File: config.mk
export PLATFORM = asap7
export DESIGN_NAME = my_seq_shifter_flat
export DESIGN_NICKNAME = d
export VERILOG_FILES = /design/src/rtl/my_seq_shifter_if.sv /design/src/rtl/my_seq_shifter.sv /design/src/flat_wrapper.sv
export SDC_FILE = /design/constraint.sdc
export NUM_CORES = 1
export LEC_CHECK = 0
export BUFFER_PORTS_ARGS = -buffer_cell BUFx2_ASAP7_75t_R
export CAP_MARGIN = 25
export CORE_MARGIN = 1
export CORE_UTILIZATION = 54
export CORNER = TC
export DETAILED_ROUTE_END_ITERATION = 10
export PLACE_DENSITY_LB_ADDON = 0.15
export SLEW_MARGIN = 20
export SYNTH_ARGS = -nofsm -noshare
export SYNTH_HDL_FRONTEND = slang
export SYNTH_SLANG_ARGS = --single-unit
File: constraint.sdc
# times in ps, capacitances in fF
create_clock -name clk -period 260 [get_ports clk]
set_input_delay 13 -clock clk [delete_from_list [all_inputs] [get_ports clk]]
set_output_delay 13 -clock clk [all_outputs]
set_load 2 [all_outputs]
File: src/rtl/my_seq_shifter_if.sv
// Handshake and data bundle between the control unit (master) and the multi-cycle shifter (slave).
interface my_seq_shifter_if #(
  parameter int WIDTH   = 8,
  parameter int SHAMT_W = 3
);
  logic               start;
  logic [2:0]         mode;
  logic [WIDTH-1:0]   op1;
  logic [SHAMT_W-1:0] shamt;
  logic               busy;
  logic               done;
  logic [WIDTH-1:0]   out;
  logic               cout;
  logic               ovf;

  modport master (
    output start, mode, op1, shamt,
    input  busy, done, out, cout, ovf
  );

  modport slave (
    input  start, mode, op1, shamt,
    output busy, done, out, cout, ovf
  );
endinterface

File: src/rtl/my_seq_shifter.sv
// Multi-cycle shift/rotate unit: one bit position per clock, start/busy/done handshake.
//   state | meaning
//   IDLE  | waiting for start; final results held
//   SHIFT | one 1-bit step per clock, busy=1
//   DONE  | one-cycle done pulse; a new start is accepted here too
module my_seq_shifter #(
  parameter int WIDTH   = 8,
  parameter int SHAMT_W = 3
) (
  input logic             clk,
  input logic             rst_n,
  my_seq_shifter_if.slave bus
);

  typedef enum logic [1:0] {
    IDLE  = 2'd0,
    SHIFT = 2'd1,
    DONE  = 2'd2
  } state_t;

  localparam logic [2:0] M_LSL = 3'b000;
  localparam logic [2:0] M_LSR = 3'b001;
  localparam logic [2:0] M_ASL = 3'b010;
  localparam logic [2:0] M_ASR = 3'b011;
  localparam logic [2:0] M_ROL = 3'b100;
  localparam logic [2:0] M_ROR = 3'b101;

  state_t             state, state_n;
  logic [WIDTH-1:0]   out_q, out_n;
  logic               cout_q, cout_n;
  logic               ovf_q, ovf_n;
  logic [SHAMT_W-1:0] count_q, count_n;
  logic [2:0]         mode_q, mode_n;
  logic               reserved;

  assign reserved = bus.mode[2] & bus.mode[1];

  always_ff @(posedge clk or negedge rst_n) begin
    if (!rst_n) begin
      state   <= IDLE;
      out_q   <= '0;
      cout_q  <= 1'b0;
      ovf_q   <= 1'b0;
      count_q <= '0;
      mode_q  <= '0;
    end else begin
      state   <= state_n;
      out_q   <= out_n;
      cout_q  <= cout_n;
      ovf_q   <= ovf_n;
      count_q <= count_n;
      mode_q  <= mode_n;
    end
  end

  always_comb begin
    state_n = state;
    out_n   = out_q;
    cout_n  = cout_q;
    ovf_n   = ovf_q;
    count_n = count_q;
    mode_n  = mode_q;
    unique case (state)
      SHIFT: begin
        count_n = count_q - SHAMT_W'(1);
        if (count_q == SHAMT_W'(1)) state_n = DONE;
        case (mode_q)
          M_LSL, M_ASL: begin
            out_n  = {out_q[WIDTH-2:0], 1'b0};
            cout_n = out_q[WIDTH-1];
            // ovf is sticky: any sign change along the way overflows the whole operation
            if (mode_q == M_ASL && out_q[WIDTH-1] != out_q[WIDTH-2]) ovf_n = 1'b1;
          end
          M_LSR: begin
            out_n  = {1'b0, out_q[WIDTH-1:1]};
            cout_n = out_q[0];
          end
          M_ASR: begin
            out_n  = {out_q[WIDTH-1], out_q[WIDTH-1:1]};
            cout_n = out_q[0];
          end
          M_ROL: begin
            out_n  = {out_q[WIDTH-2:0], out_q[WIDTH-1]};
            cout_n = out_q[WIDTH-1];
          end
          M_ROR: begin
            out_n  = {out_q[0], out_q[WIDTH-1:1]};
            cout_n = out_q[0];
          end
          default: ;
        endcase
      end
      default: begin
        if (bus.start) begin
          out_n   = bus.op1;
          mode_n  = bus.mode;
          cout_n  = 1'b0;
          ovf_n   = 1'b0;
          count_n = bus.shamt;
          state_n = (bus.shamt != '0 && !reserved) ? SHIFT : DONE;
        end else begin
          state_n = IDLE;
        end
      end
    endcase
  end

  assign bus.busy = (state == SHIFT);
  assign bus.done = (state == DONE);
  assign bus.out  = out_q;
  assign bus.cout = cout_q;
  assign bus.ovf  = ovf_q;

endmodule

File: src/flat_wrapper.sv
// flat-port wrapper written by rule: the top's interface ports become plain ports
module my_seq_shifter_flat 
#(
  parameter int WIDTH   = 8,
  parameter int SHAMT_W = 3
)
  (clk, rst_n, bus_start, bus_mode, bus_op1, bus_shamt, bus_busy, bus_done, bus_out, bus_cout, bus_ovf);
  my_seq_shifter_if #(.WIDTH(WIDTH), .SHAMT_W(SHAMT_W)) bus_i ();
  input logic clk;
  input logic rst_n;
  input wire logic [$bits(bus_i.start)-1:0] bus_start;
  input wire logic [$bits(bus_i.mode)-1:0] bus_mode;
  input wire logic [$bits(bus_i.op1)-1:0] bus_op1;
  input wire logic [$bits(bus_i.shamt)-1:0] bus_shamt;
  output wire logic [$bits(bus_i.busy)-1:0] bus_busy;
  output wire logic [$bits(bus_i.done)-1:0] bus_done;
  output wire logic [$bits(bus_i.out)-1:0] bus_out;
  output wire logic [$bits(bus_i.cout)-1:0] bus_cout;
  output wire logic [$bits(bus_i.ovf)-1:0] bus_ovf;
  assign bus_i.start = bus_start;
  assign bus_i.mode = bus_mode;
  assign bus_i.op1 = bus_op1;
  assign bus_i.shamt = bus_shamt;
  assign bus_busy = bus_i.busy;
  assign bus_done = bus_i.done;
  assign bus_out = bus_i.out;
  assign bus_cout = bus_i.cout;
  assign bus_ovf = bus_i.ovf;
  my_seq_shifter #(.WIDTH(WIDTH), .SHAMT_W(SHAMT_W)) u_core (.clk(clk), .rst_n(rst_n), .bus(bus_i));
endmodule
==> results of run 1 <==
Yosys cell counts:
master,n,area (µm²)
AND5x1,1,0.117
OR4x1,1,0.102
DFFASRHQNx1,18,6.82
AND3x1,11,0.962
TIEHIx1,1,0.0437
BUFx6f,1,0.146
BUFx2,1,0.0729
AO32x1,3,0.350
INVx1,23,1.01
AOI221x1,1,0.204
INVx2,1,0.0583
OA211x2,1,0.117
AND4x1,1,0.102
AND2x4,1,0.146
NOR2x2,1,0.146
NAND2x1,3,0.262
AOI22x1,6,0.875
AO222x2,1,0.175
OR2x2,2,0.175
OAI22x1,3,0.437
BUFx3,2,0.175
AND2x2,4,0.350
XOR2x2,1,0.160
OAI21x1,7,0.816
OR3x1,10,0.875
OA21x2,11,1.12
AO21x1,9,0.787
logic make-up after synthesis:
| kind of cell | synth area share |
|---|---|
| buffers and inverters | 0.0878 |
| AO/OA/AOI/OAI | 0.294 |
| XOR/XNOR | 0.00966 |
| AND/OR/NAND/NOR | 0.195 |
| flip-flops | 0.411 |
| other | 0.00263 |
state kept, by name (all words and copies together) (netlist names):
| name | flops |
|---|---|
| u_core.mode_q | 3 |
| u_core.count_q | 3 |
| u_core.bus.out | 8 |
| u_core.state | 2 |
| u_core.bus.cout | 1 |
| u_core.bus.ovf | 1 |
tightest hold or removal path: cells and delay by family:
kind,cells,cell delay [ps]
buf+inv,3,71
routing by layer:
metal | share of wire | routed length [µm]
M2 | 0.34 | 121
M3 | 0.48 | 170
M4 | 0.12 | 43
M5 | 0.048 | 17
M6 | 0 | 0
M7 | 0 | 0
worst paths after layout:
check,endpoint,slack (ps),depth (start not counted)
hold / removal,u_core.bus.cout$_DFFE_PN0P_,0.8,3
hold reg to reg,u_core.bus.cout$_DFFE_PN0P_,56,1
setup / recovery,bus_busy,16,4
setup reg to reg,u_core.count_q[1]$_DFFE_PN0P_,23,5
max in group asynchronous,u_core.count_q[0]$_DFFE_PN0P_,234,3
min in group clk,u_core.bus.out[5]$_DFFE_PN0P_,3,4
timing repair:
item / in CTS / in global routing
hold endpoints to repair: 30 / 0
setup buffers: 0 / 0
hold buffers: 15 / 0
final cells by class:
cell class	instances	area, µm²
tie	18	0.787
timing repair buffer	50	3.75
sequential	18	6.82
inverter	24	1.06
clock buffer	4	0.394
multi-input combinational	78	8.28
fill	145	7.48
tap	40	1.17
power by group through the flow:
stage	Clock, mW	Combinational, mW	Sequential (mW)
detailed placement	0	0.391	0.200
global route	0.0527	0.415	0.201
global placement	0	0.387	0.198
CTS	0.0509	0.396	0.197
finish	0.0503	0.396	0.197
floorplan	0	0.324	0.189
==> impl_metrics.env, run 1 <==
export IMPL_status="completed"
export IMPL_rsz0062_at_grt="no"
export IMPL_hold_ws_ps=0.817
export IMPL_switching_share=0.430
export IMPL_leakage_nw=14.5
export IMPL_groute_usage_overall=0.0816
export IMPL_drt_first_pass_iters=4
export IMPL_use_m4=0.0187
export IMPL_wire_per_inst_um=1.52
export IMPL_min_period_over_period=0.940
export IMPL_tns_ps=0
export IMPL_finalSetupViolCount=0
export IMPL_fmax_mhz=4090
export IMPL_clock_path_buffers=2
export IMPL_crit_type="flop to output port"
export IMPL_worstPathCellList="INVx1, NAND2x1, INVx2, BUFx2"
export IMPL_syn_area_per_cell_um2=0.133
export IMPL_dpl_cell_count=213
export IMPL_clockRootBuffer="BUFx2"
export IMPL_power_switching_uw=276
export IMPL_io_buffers=28
export IMPL_drv_slew=0
export IMPL_clk_pin_slew_ps=31
export IMPL_layout_min_cycle_time_ps=244
export IMPL_power_uw=643
export IMPL_routed_wl_um=352
export IMPL_grt_remaining_overflow=0
export IMPL_clkPwrFrac=0.078
export IMPL_cp_startpoint="u_core.state[0]$_DFFE_PN0P_"
export IMPL_syn_to_final_growth_pct=34.1
export IMPL_synth_seq_cells=18
export IMPL_design_area_um2=22.3
export IMPL_dpl_cell_area_um2=20.8
export IMPL_cp_end_kind="output port"
export IMPL_reg2reg_from="u_core.state[0]$_DFFE_PN0P_"
export IMPL_grt_pass1_wl_um=613
export IMPL_use_m3=0.164
export IMPL_drc_errors=0
export IMPL_die_area_um2=56.9
export IMPL_core_um2=29.7
export IMPL_yosysSeqAreaShare=0.411
export IMPL_die_x_um=7.55
export IMPL_seq_power_share=0.306
export IMPL_slew_limit_headroom=0.751
export IMPL_clk_latency_ps=45
export IMPL_die_y_um=7.55
export IMPL_power_share_combinational=0.616
export IMPL_cp_top_family="buffers and inverters"
export IMPL_place_ws_ps=29.6
export IMPL_critical_path_buf_inv_count=3
export IMPL_drive_gt1_frac=0.401
export IMPL_yosysWarnings=1
export IMPL_hold_viol=0
export IMPL_final_core_util=0.749
export IMPL_dp_hpwl_um=271
export IMPL_fin_skew_ps=3.49
export IMPL_grt_max_degree=19
export IMPL_cellPowerDensity_nw_per_um2=28900
export IMPL_n_antenna_cell=0
export IMPL_grt_pass1_vias=1426
export IMPL_finalNonFillerCells=232
export IMPL_viasPerCell=6.21
export IMPL_place_gp_congestion=0.477
export IMPL_drtIter0Drc=22
export IMPL_maxCapViolations=0
export IMPL_worst_pin_slew_ps=79.7
export IMPL_cts_tree="done"
export IMPL_final_cell_mix="BUFx2 (46), INVx1 (23), DFFASRHQNx1 (18), TIEHIx1 (18)"
export IMPL_grt_busiest_layer="M2"
export IMPL_final_common_cell="BUFx2"
export IMPL_max_stage_delay_ps=72
export IMPL_slowest_stage="DFFASRHQNx1"
export IMPL_initial_utilization=0.558
export IMPL_nets=210
export IMPL_cts_repair_resized=0
export IMPL_cp_data_arrival_time_ps=231
export IMPL_hp_class="input pin to asynchronous set/reset pin"
export IMPL_boundaryPins=29
export IMPL_cts_sinks=18
export IMPL_vias=1440
export IMPL_postRouteAntennaNets=0
export IMPL_cts_buffers=3
export IMPL_internal_power_uw=367
export IMPL_h_tree_depth=1
export IMPL_row_count=20
export IMPL_fin_ws_ps=15.6
export IMPL_ir_drop_uv=13700
export IMPL_yosysUniqueCellTypes=27
export IMPL_crit_fanout=7
export IMPL_syn_inst=125
export IMPL_grt_util_m2=0.184
export IMPL_startpoint_type="flop"
export IMPL_netlist_area_um2=16.6
export IMPL_crit_required_ps=247
(Power assumes the default switching activity.)
==> inputs of run 2 (changes only) <==
--- a/config.mk
+++ b/config.mk
@@ -5,10 +5,11 @@
 export SDC_FILE = /design/constraint.sdc
 export NUM_CORES = 1
 export LEC_CHECK = 0
+export ABC_AREA = 1
 export BUFFER_PORTS_ARGS = -buffer_cell BUFx2_ASAP7_75t_R
 export CAP_MARGIN = 25
 export CORE_MARGIN = 1
-export CORE_UTILIZATION = 54
+export CORE_UTILIZATION = 55
 export CORNER = TC
 export DETAILED_ROUTE_END_ITERATION = 10
 export PLACE_DENSITY_LB_ADDON = 0.15
==> run 2 against run 1 <==
Critical path depth did not move. Cell area increased by 12%. Clock skew up 0.21 ps. Area after synthesis rose by 9.7%. Register-to-register slack about the same. Die area rose by 5.7%. Worst setup slack improved by 5.1 ps. Sequential power is 5% lower. Combinational power is 16% higher. Final cell count is 9.9% higher. Sequential cell count unchanged. Clock power grew 1%.
==> impl_metrics.env, run 2 <==
export IMPL_m4WireLength_um=31
export IMPL_leakage_nw=15.9
export IMPL_die_x_um=7.76
export IMPL_cp_end_kind="output port"
export IMPL_fmax_mhz=4180
export IMPL_final_cell_mix="BUFx2 (55), OAI21x1 (23), NOR2x1 (21), DFFASRHQNx1 (18), TIEHIx1 (18)"
export IMPL_nets=231
export IMPL_layout_min_cycle_time_ps=239
export IMPL_async_flop_share=1.00
export IMPL_drc_errors=0
export IMPL_finalNonFillerCells=255
export IMPL_netlist_top_cells_count="OAI21x1 (23), NOR2x1 (21), DFFASRHQNx1 (18), AOI21x1 (15), INVx1 (15)"
export IMPL_routed_wl_um=357
export IMPL_die_area_um2=60.2
export IMPL_reg2reg_slack_ps=24
export IMPL_h_tree_depth=1
export IMPL_reg2reg_from="u_core.state[1]$_DFFE_PN0P_"
export IMPL_drive_gt1_frac=0.380
export IMPL_dpl_cell_count=227
export IMPL_drtIter0Drc=22
export IMPL_tns_ps=0
export IMPL_final_common_cell="BUFx2"
export IMPL_drv_slew=0
export IMPL_fillCellCount=155
export IMPL_postCtsSetupBuffers=0
export IMPL_ys_top_cells_by_area="DFFASRHQNx1 (37%), OAI21x1 (15%), NOR2x1 (10%)"
export IMPL_cp_data_arrival_time_ps=226
export IMPL_cts_tree="done"
export IMPL_slew_limit_headroom=0.670
export IMPL_cts_sinks=18
export IMPL_seq_area_um2=6.82
export IMPL_io_buffers=28
export IMPL_yosysSeqAreaShare=0.374
export IMPL_syn_inst=133
export IMPL_place_gp_congestion=0.478
export IMPL_die_y_um=7.76
export IMPL_clk_pin_slew_ps=32
export IMPL_min_period_over_period=0.921
export IMPL_syn_area_per_cell_um2=0.137
export IMPL_dp_hpwl_um=264
export IMPL_n_antenna_cell=0
export IMPL_row_count=21
export IMPL_crit_required_ps=247
export IMPL_worst_pin_slew_ps=106
export IMPL_rsz0062_at_grt="no"
export IMPL_groute_usage_overall=0.0811
export IMPL_synth_most_common_cell="OAI21x1"
export IMPL_postRouteAntennaNets=0
export IMPL_route_m3_wl_um=189
export IMPL_largest_register_ff_count=8
export IMPL_viasPerCell=5.75
export IMPL_startpoint_type="flop"
export IMPL_synth_seq_cells=18
export IMPL_wire_per_inst_um=1.40
export IMPL_cts_buffers=3
export IMPL_finalSetupViolCount=0
export IMPL_ir_drop_uv=16500
export IMPL_synthFlopType="DFFASRHQNx1"
export IMPL_multiInputGateArea_um2=10.1
export IMPL_grt_pass1_wl_um=609
export IMPL_grt_pass1_vias=1463
export IMPL_clockRootBuffer="BUFx2"
export IMPL_netlist_area_um2=18.2
export IMPL_boundaryPins=29
export IMPL_routedLengthm2_um=115
export IMPL_syn_to_final_growth_pct=37.0
export IMPL_synth_top_area_frac=0.374
export IMPL_cellPowerDensity_nw_per_um2=28000
export IMPL_drt_first_pass_iters=2
export IMPL_fin_skew_ps=3.69
export IMPL_status="completed"
export IMPL_grt_max_degree=19
export IMPL_yosysUniqueCellTypes=23
export IMPL_initial_utilization=0.562
export IMPL_yosys_area_top_type="DFFASRHQNx1"
export IMPL_yosysWarnings=1
export IMPL_clk_latency_ps=46
export IMPL_hold_viol=0
export IMPL_grt_remaining_overflow=0
export IMPL_worstReg2RegEnd="u_core.bus.out[0]$_DFFE_PN0P_"
export IMPL_crit_type="flop to output port"
export IMPL_rr_worst_depth=5
export IMPL_core_um2=32.5
export IMPL_maxCapViolations=0
export IMPL_hp_class="input pin to asynchronous set/reset pin"
export IMPL_clock_path_buffers=2
export IMPL_crit_fanout=7
export IMPL_vias=1466
## run 2: cell types whose count changed in the layout (fill, tap and decap cells not counted), moves of 5 or more
cell,previous run,this run
AND3x1,11,1
AOI21x1,0,15
AOI22x1,6,1
BUFx2,46,55
INVx1,23,15
NAND2x2,0,5
NOR2x1,0,21
OA21x2,11,1
OAI21x1,7,23
OR3x1,10,2
## run 2: routing by layer
layer | up-vias | track usage
M7 | - | 0
M6 | 0 | 0
M5 | 2 | 0.0378
M4 | 21 | 0.0231
M3 | 81 | 0.177
M2 | 787 | 0.158
M1 | 575 | -
## run 2: through the flow
step	power [mW]	hold WS [ps]	cell area [µm²]	util	setup slack, ps
after detailed placement	0.643	27.3	22.8	0.703	30.3
after global placement	0.638	26.9	22.8	0.703	34.6
after floorplan	0.550	-8.16	19.0	-	0.901
final	0.698	0.922	25.0	0.769	20.7
after global routing	0.729	0.0860	25.0	0.769	9.72
after CTS	0.699	0.842	24.7	0.760	18.9
## run 2: power by group
group	switching (mW)	leakage, nW	internal, mW	total, mW
sequential	0.0439	3.11	0.143	0.187
combinational	0.278	12.3	0.182	0.460
clock	0.0261	0.443	0.0248	0.0509
total	0.349	15.9	0.349	0.698
## run 2: layout make-up
cell class | instances | area share
repair buffers | 62 | 0.187
multi-input cells | 92 | 0.406
flip-flops and latches | 18 | 0.273
clock buffers | 4 | 0.0158
tie cells | 18 | 0.0315
inverters | 19 | 0.0374
well taps | 42 | 0.0491
## run 2: worst max path at each step
stage / from / endpoint / slack (ps) / cells past startpoint
6_report: u_core.state[1]$_DFFE_PN0P_ / bus_busy / 21 / 4
5_1_grt: u_core.state[1]$_DFFE_PN0P_ / bus_busy / 10 / 4
4_1_cts: u_core.state[1]$_DFFE_PN0P_ / bus_busy / 19 / 4
3_5_place_dp: u_core.state[1]$_DFFE_PN0P_ / u_core.bus.out[0]$_DFFE_PN0P_ / 30 / 5
3_3_place_gp: u_core.state[1]$_DFFE_PN0P_ / u_core.bus.out[0]$_DFFE_PN0P_ / 35 / 5
2_1_floorplan: u_core.state[0]$_DFFE_PN0P_ / u_core.bus.out[6]$_DFFE_PN0P_ / 0.9 / 6
## run 2: cells by family (layout without fill, tap and decap cells)
group / after synthesis / in the layout / synth area share
buf+inv: 22 / 85 / 0.0672
other cells: 1 / 18 / 0.00240
flops: 18 / 18 / 0.374
xor+xnor: 2 / 2 / 0.0176
compound gates: 48 / 48 / 0.302
simple gates: 42 / 42 / 0.237
## run 2: worst max-delay path, cell delays in order, from the launching register on
cell         delay [ps]
DFFASRHQNx1          89
INVx5                17
NOR2x2               16
BUFx3                30
BUFx2                27
## run 2: repair_timing
action / in CTS / in global routing
endpoints found under the setup margin: 0 / 0
gates resized for setup: 0 / 0
endpoints found under the hold margin: 32 / 4
hold buffers: 20 / 4
==> inputs of run 3 (changes only) <==
--- a/config.mk
+++ b/config.mk
@@ -12,6 +12,8 @@
 export CORE_UTILIZATION = 55
 export CORNER = TC
 export DETAILED_ROUTE_END_ITERATION = 10
+export HOLD_SLACK_MARGIN = 5.0
+export MAX_ROUTING_LAYER = M5
 export PLACE_DENSITY_LB_ADDON = 0.15
 export SLEW_MARGIN = 20
 export SYNTH_ARGS = -nofsm -noshare
==> run 3 against run 2 <==
Largest power group unchanged. Critical path depth unchanged. Non-clock buffer count increased by 3. Final cell count increased by 1.2%. Worst setup slack got worse by 2.4 ps. Die area unchanged. Core utilization increased by 0.67 points. Combinational power about the same. Clock power increased by 2%. Sequential power about the same. Count of clock-buffer cells in the layout unchanged. Cell area increased by 0.88%. Global-route usage increased by 2.8 points.
==> impl_metrics.env, run 3 (synthesis gave the netlist of run 2 again) <==
export IMPL_grt_pass1_vias=1487
export IMPL_wire_per_inst_um=1.40
export IMPL_drv_slew=0
export IMPL_finalSetupViolCount=0
export IMPL_fmax_mhz=4140
export IMPL_maxCapViolations=0
export IMPL_min_delay_path_depth=3
export IMPL_clock_path_buffers=2
export IMPL_syn_to_final_growth_pct=38.2
export IMPL_route_m3_wl_um=189
export IMPL_clk_latency_ps=47
export IMPL_ir_drop_uv=19200
export IMPL_row_count=21
export IMPL_cts_buffers=3
export IMPL_clk_pin_slew_ps=35
export IMPL_cellPowerDensity_nw_per_um2=27800
export IMPL_grt_max_degree=19
export IMPL_cp_end_kind="output port"
export IMPL_io_buffers=28
export IMPL_cts_sinks=18
export IMPL_rr_worst_depth=5
export IMPL_tns_ps=0
export IMPL_place_gp_congestion=0.534
export IMPL_status="completed"
export IMPL_cts_tree="done"
export IMPL_worstReg2RegEnd="u_core.bus.out[0]$_DFFE_PN0P_"
export IMPL_rsz0062_at_grt="no"
export IMPL_drive_gt1_frac=0.389
export IMPL_crit_fanout=7
export IMPL_hp_class="input pin to flop"
export IMPL_postRouteAntennaNets=0
export IMPL_crit_type="flop to output port"
export IMPL_layout_min_cycle_time_ps=242
export IMPL_top_layer="M5"
export IMPL_die_y_um=7.76
export IMPL_cp_data_arrival_time_ps=229
export IMPL_core_um2=32.5
export IMPL_grt_pass1_wl_um=630
export IMPL_clockRootBuffer="BUFx2"
export IMPL_crit_required_ps=247
export IMPL_boundaryPins=29
export IMPL_slew_limit_headroom=0.663
export IMPL_reg2reg_from="u_core.state[1]$_DFFE_PN0P_"
export IMPL_min_period_over_period=0.930
export IMPL_hp_start="bus_shamt[0]"
export IMPL_die_x_um=7.76
export IMPL_routed_wl_um=361
export IMPL_die_area_um2=60.2
export IMPL_viasPerCell=5.58
export IMPL_postCtsSetupBuffers=0
export IMPL_largest_register_ff_count=8
export IMPL_fin_ws_ps=18.2
export IMPL_dpl_cell_count=227
export IMPL_groute_usage_overall=0.109
export IMPL_finalNonFillerCells=258
export IMPL_holdPathEnd="u_core.count_q[0]$_DFFE_PN0P_"
export IMPL_hold_ws_ps=7.16
export IMPL_drtIter0Drc=5
export IMPL_vias=1439
export IMPL_startpoint_type="flop"
export IMPL_h_tree_depth=1
export IMPL_reg2reg_slack_ps=26
export IMPL_m4WireLength_um=33
export IMPL_fin_skew_ps=4.79
export IMPL_nets=234
export IMPL_routedLengthm2_um=119
export IMPL_place_ws_ps=29.4
export IMPL_drc_errors=0
export IMPL_n_antenna_cell=0
export IMPL_final_cell_mix="BUFx2 (58), OAI21x1 (23), NOR2x1 (21), DFFASRHQNx1 (18), TIEHIx1 (18)"
export IMPL_worst_pin_slew_ps=108
export IMPL_hold_viol=0
export IMPL_leakage_nw=16.1
export IMPL_grt_remaining_overflow=0
export IMPL_initial_utilization=0.562
export IMPL_dp_hpwl_um=268
export IMPL_final_common_cell="BUFx2"
export IMPL_drt_first_pass_iters=2
[run 3: cell types whose count changed in the layout (fill, tap and decap cells not counted), sizes merged]
cell | before | now
BUF | 66 | 69
[run 3: worst max-delay path, cell delays in order, from the launching register on]
cell	delay, ps
DFFASRHQNx1	90
INVx5	17
NOR2x2	16
BUFx3	31
BUFx2	27
[run 3: routing by layer]
metal / global-route usage / vias to the layer above
M1: - / 581
M2: 0.165 / 756
M3: 0.190 / 80
M4: 0.0175 / 22
M5: 0.0320 / 0
M6: - / 0
M7: - / -
[run 3: per-stage QoR]
stage               cell area (µm²)  power (mW)  utilization
floorplan                      19.0       0.550            -
global placement               22.8       0.638        0.703
detailed placement             22.8       0.644        0.703
CTS                            25.2       0.702        0.776
global route                   25.2       0.731        0.776
finish                         25.2       0.700        0.776
[run 3: worst max path at each step]
stage,cells after the start,end,slack (ps),from
finish,4,bus_busy,18,u_core.state[1]$_DFFE_PN0P_
global route,4,bus_busy,11,u_core.state[1]$_DFFE_PN0P_
CTS,4,bus_busy,17,u_core.state[1]$_DFFE_PN0P_
detailed placement,5,u_core.bus.out[0]$_DFFE_PN0P_,29,u_core.state[1]$_DFFE_PN0P_
global placement,5,u_core.bus.out[0]$_DFFE_PN0P_,35,u_core.state[1]$_DFFE_PN0P_
floorplan,6,u_core.bus.out[6]$_DFFE_PN0P_,0.9,u_core.state[0]$_DFFE_PN0P_
[run 3: area by class of cell]
| type | instances | area [µm²] |
|---|---|---|
| Fill cell | 158 | 7.28 |
| Sequential cell | 18 | 6.82 |
| Clock buffer | 4 | 0.394 |
| Tap cell | 42 | 1.22 |
| Inverter | 19 | 0.933 |
| Tie cell | 18 | 0.787 |
| Multi-Input combinational cell | 92 | 10.1 |
| Timing Repair Buffer | 65 | 4.88 |
[run 3: power by group]
part           leakage, nW  internal (mW)  switching (mW)  total, mW
Combinational         12.5          0.182           0.279      0.461
Clock                0.443         0.0248          0.0270     0.0518
Sequential            3.11          0.143          0.0444      0.187
Total                 16.1          0.350           0.350      0.700
[run 3: repair_timing]
item,CTS,global route
hold buffers,27,0
endpoints found under the hold margin,32,0
gates resized for setup,0,0
setup endpoints to repair,0,0
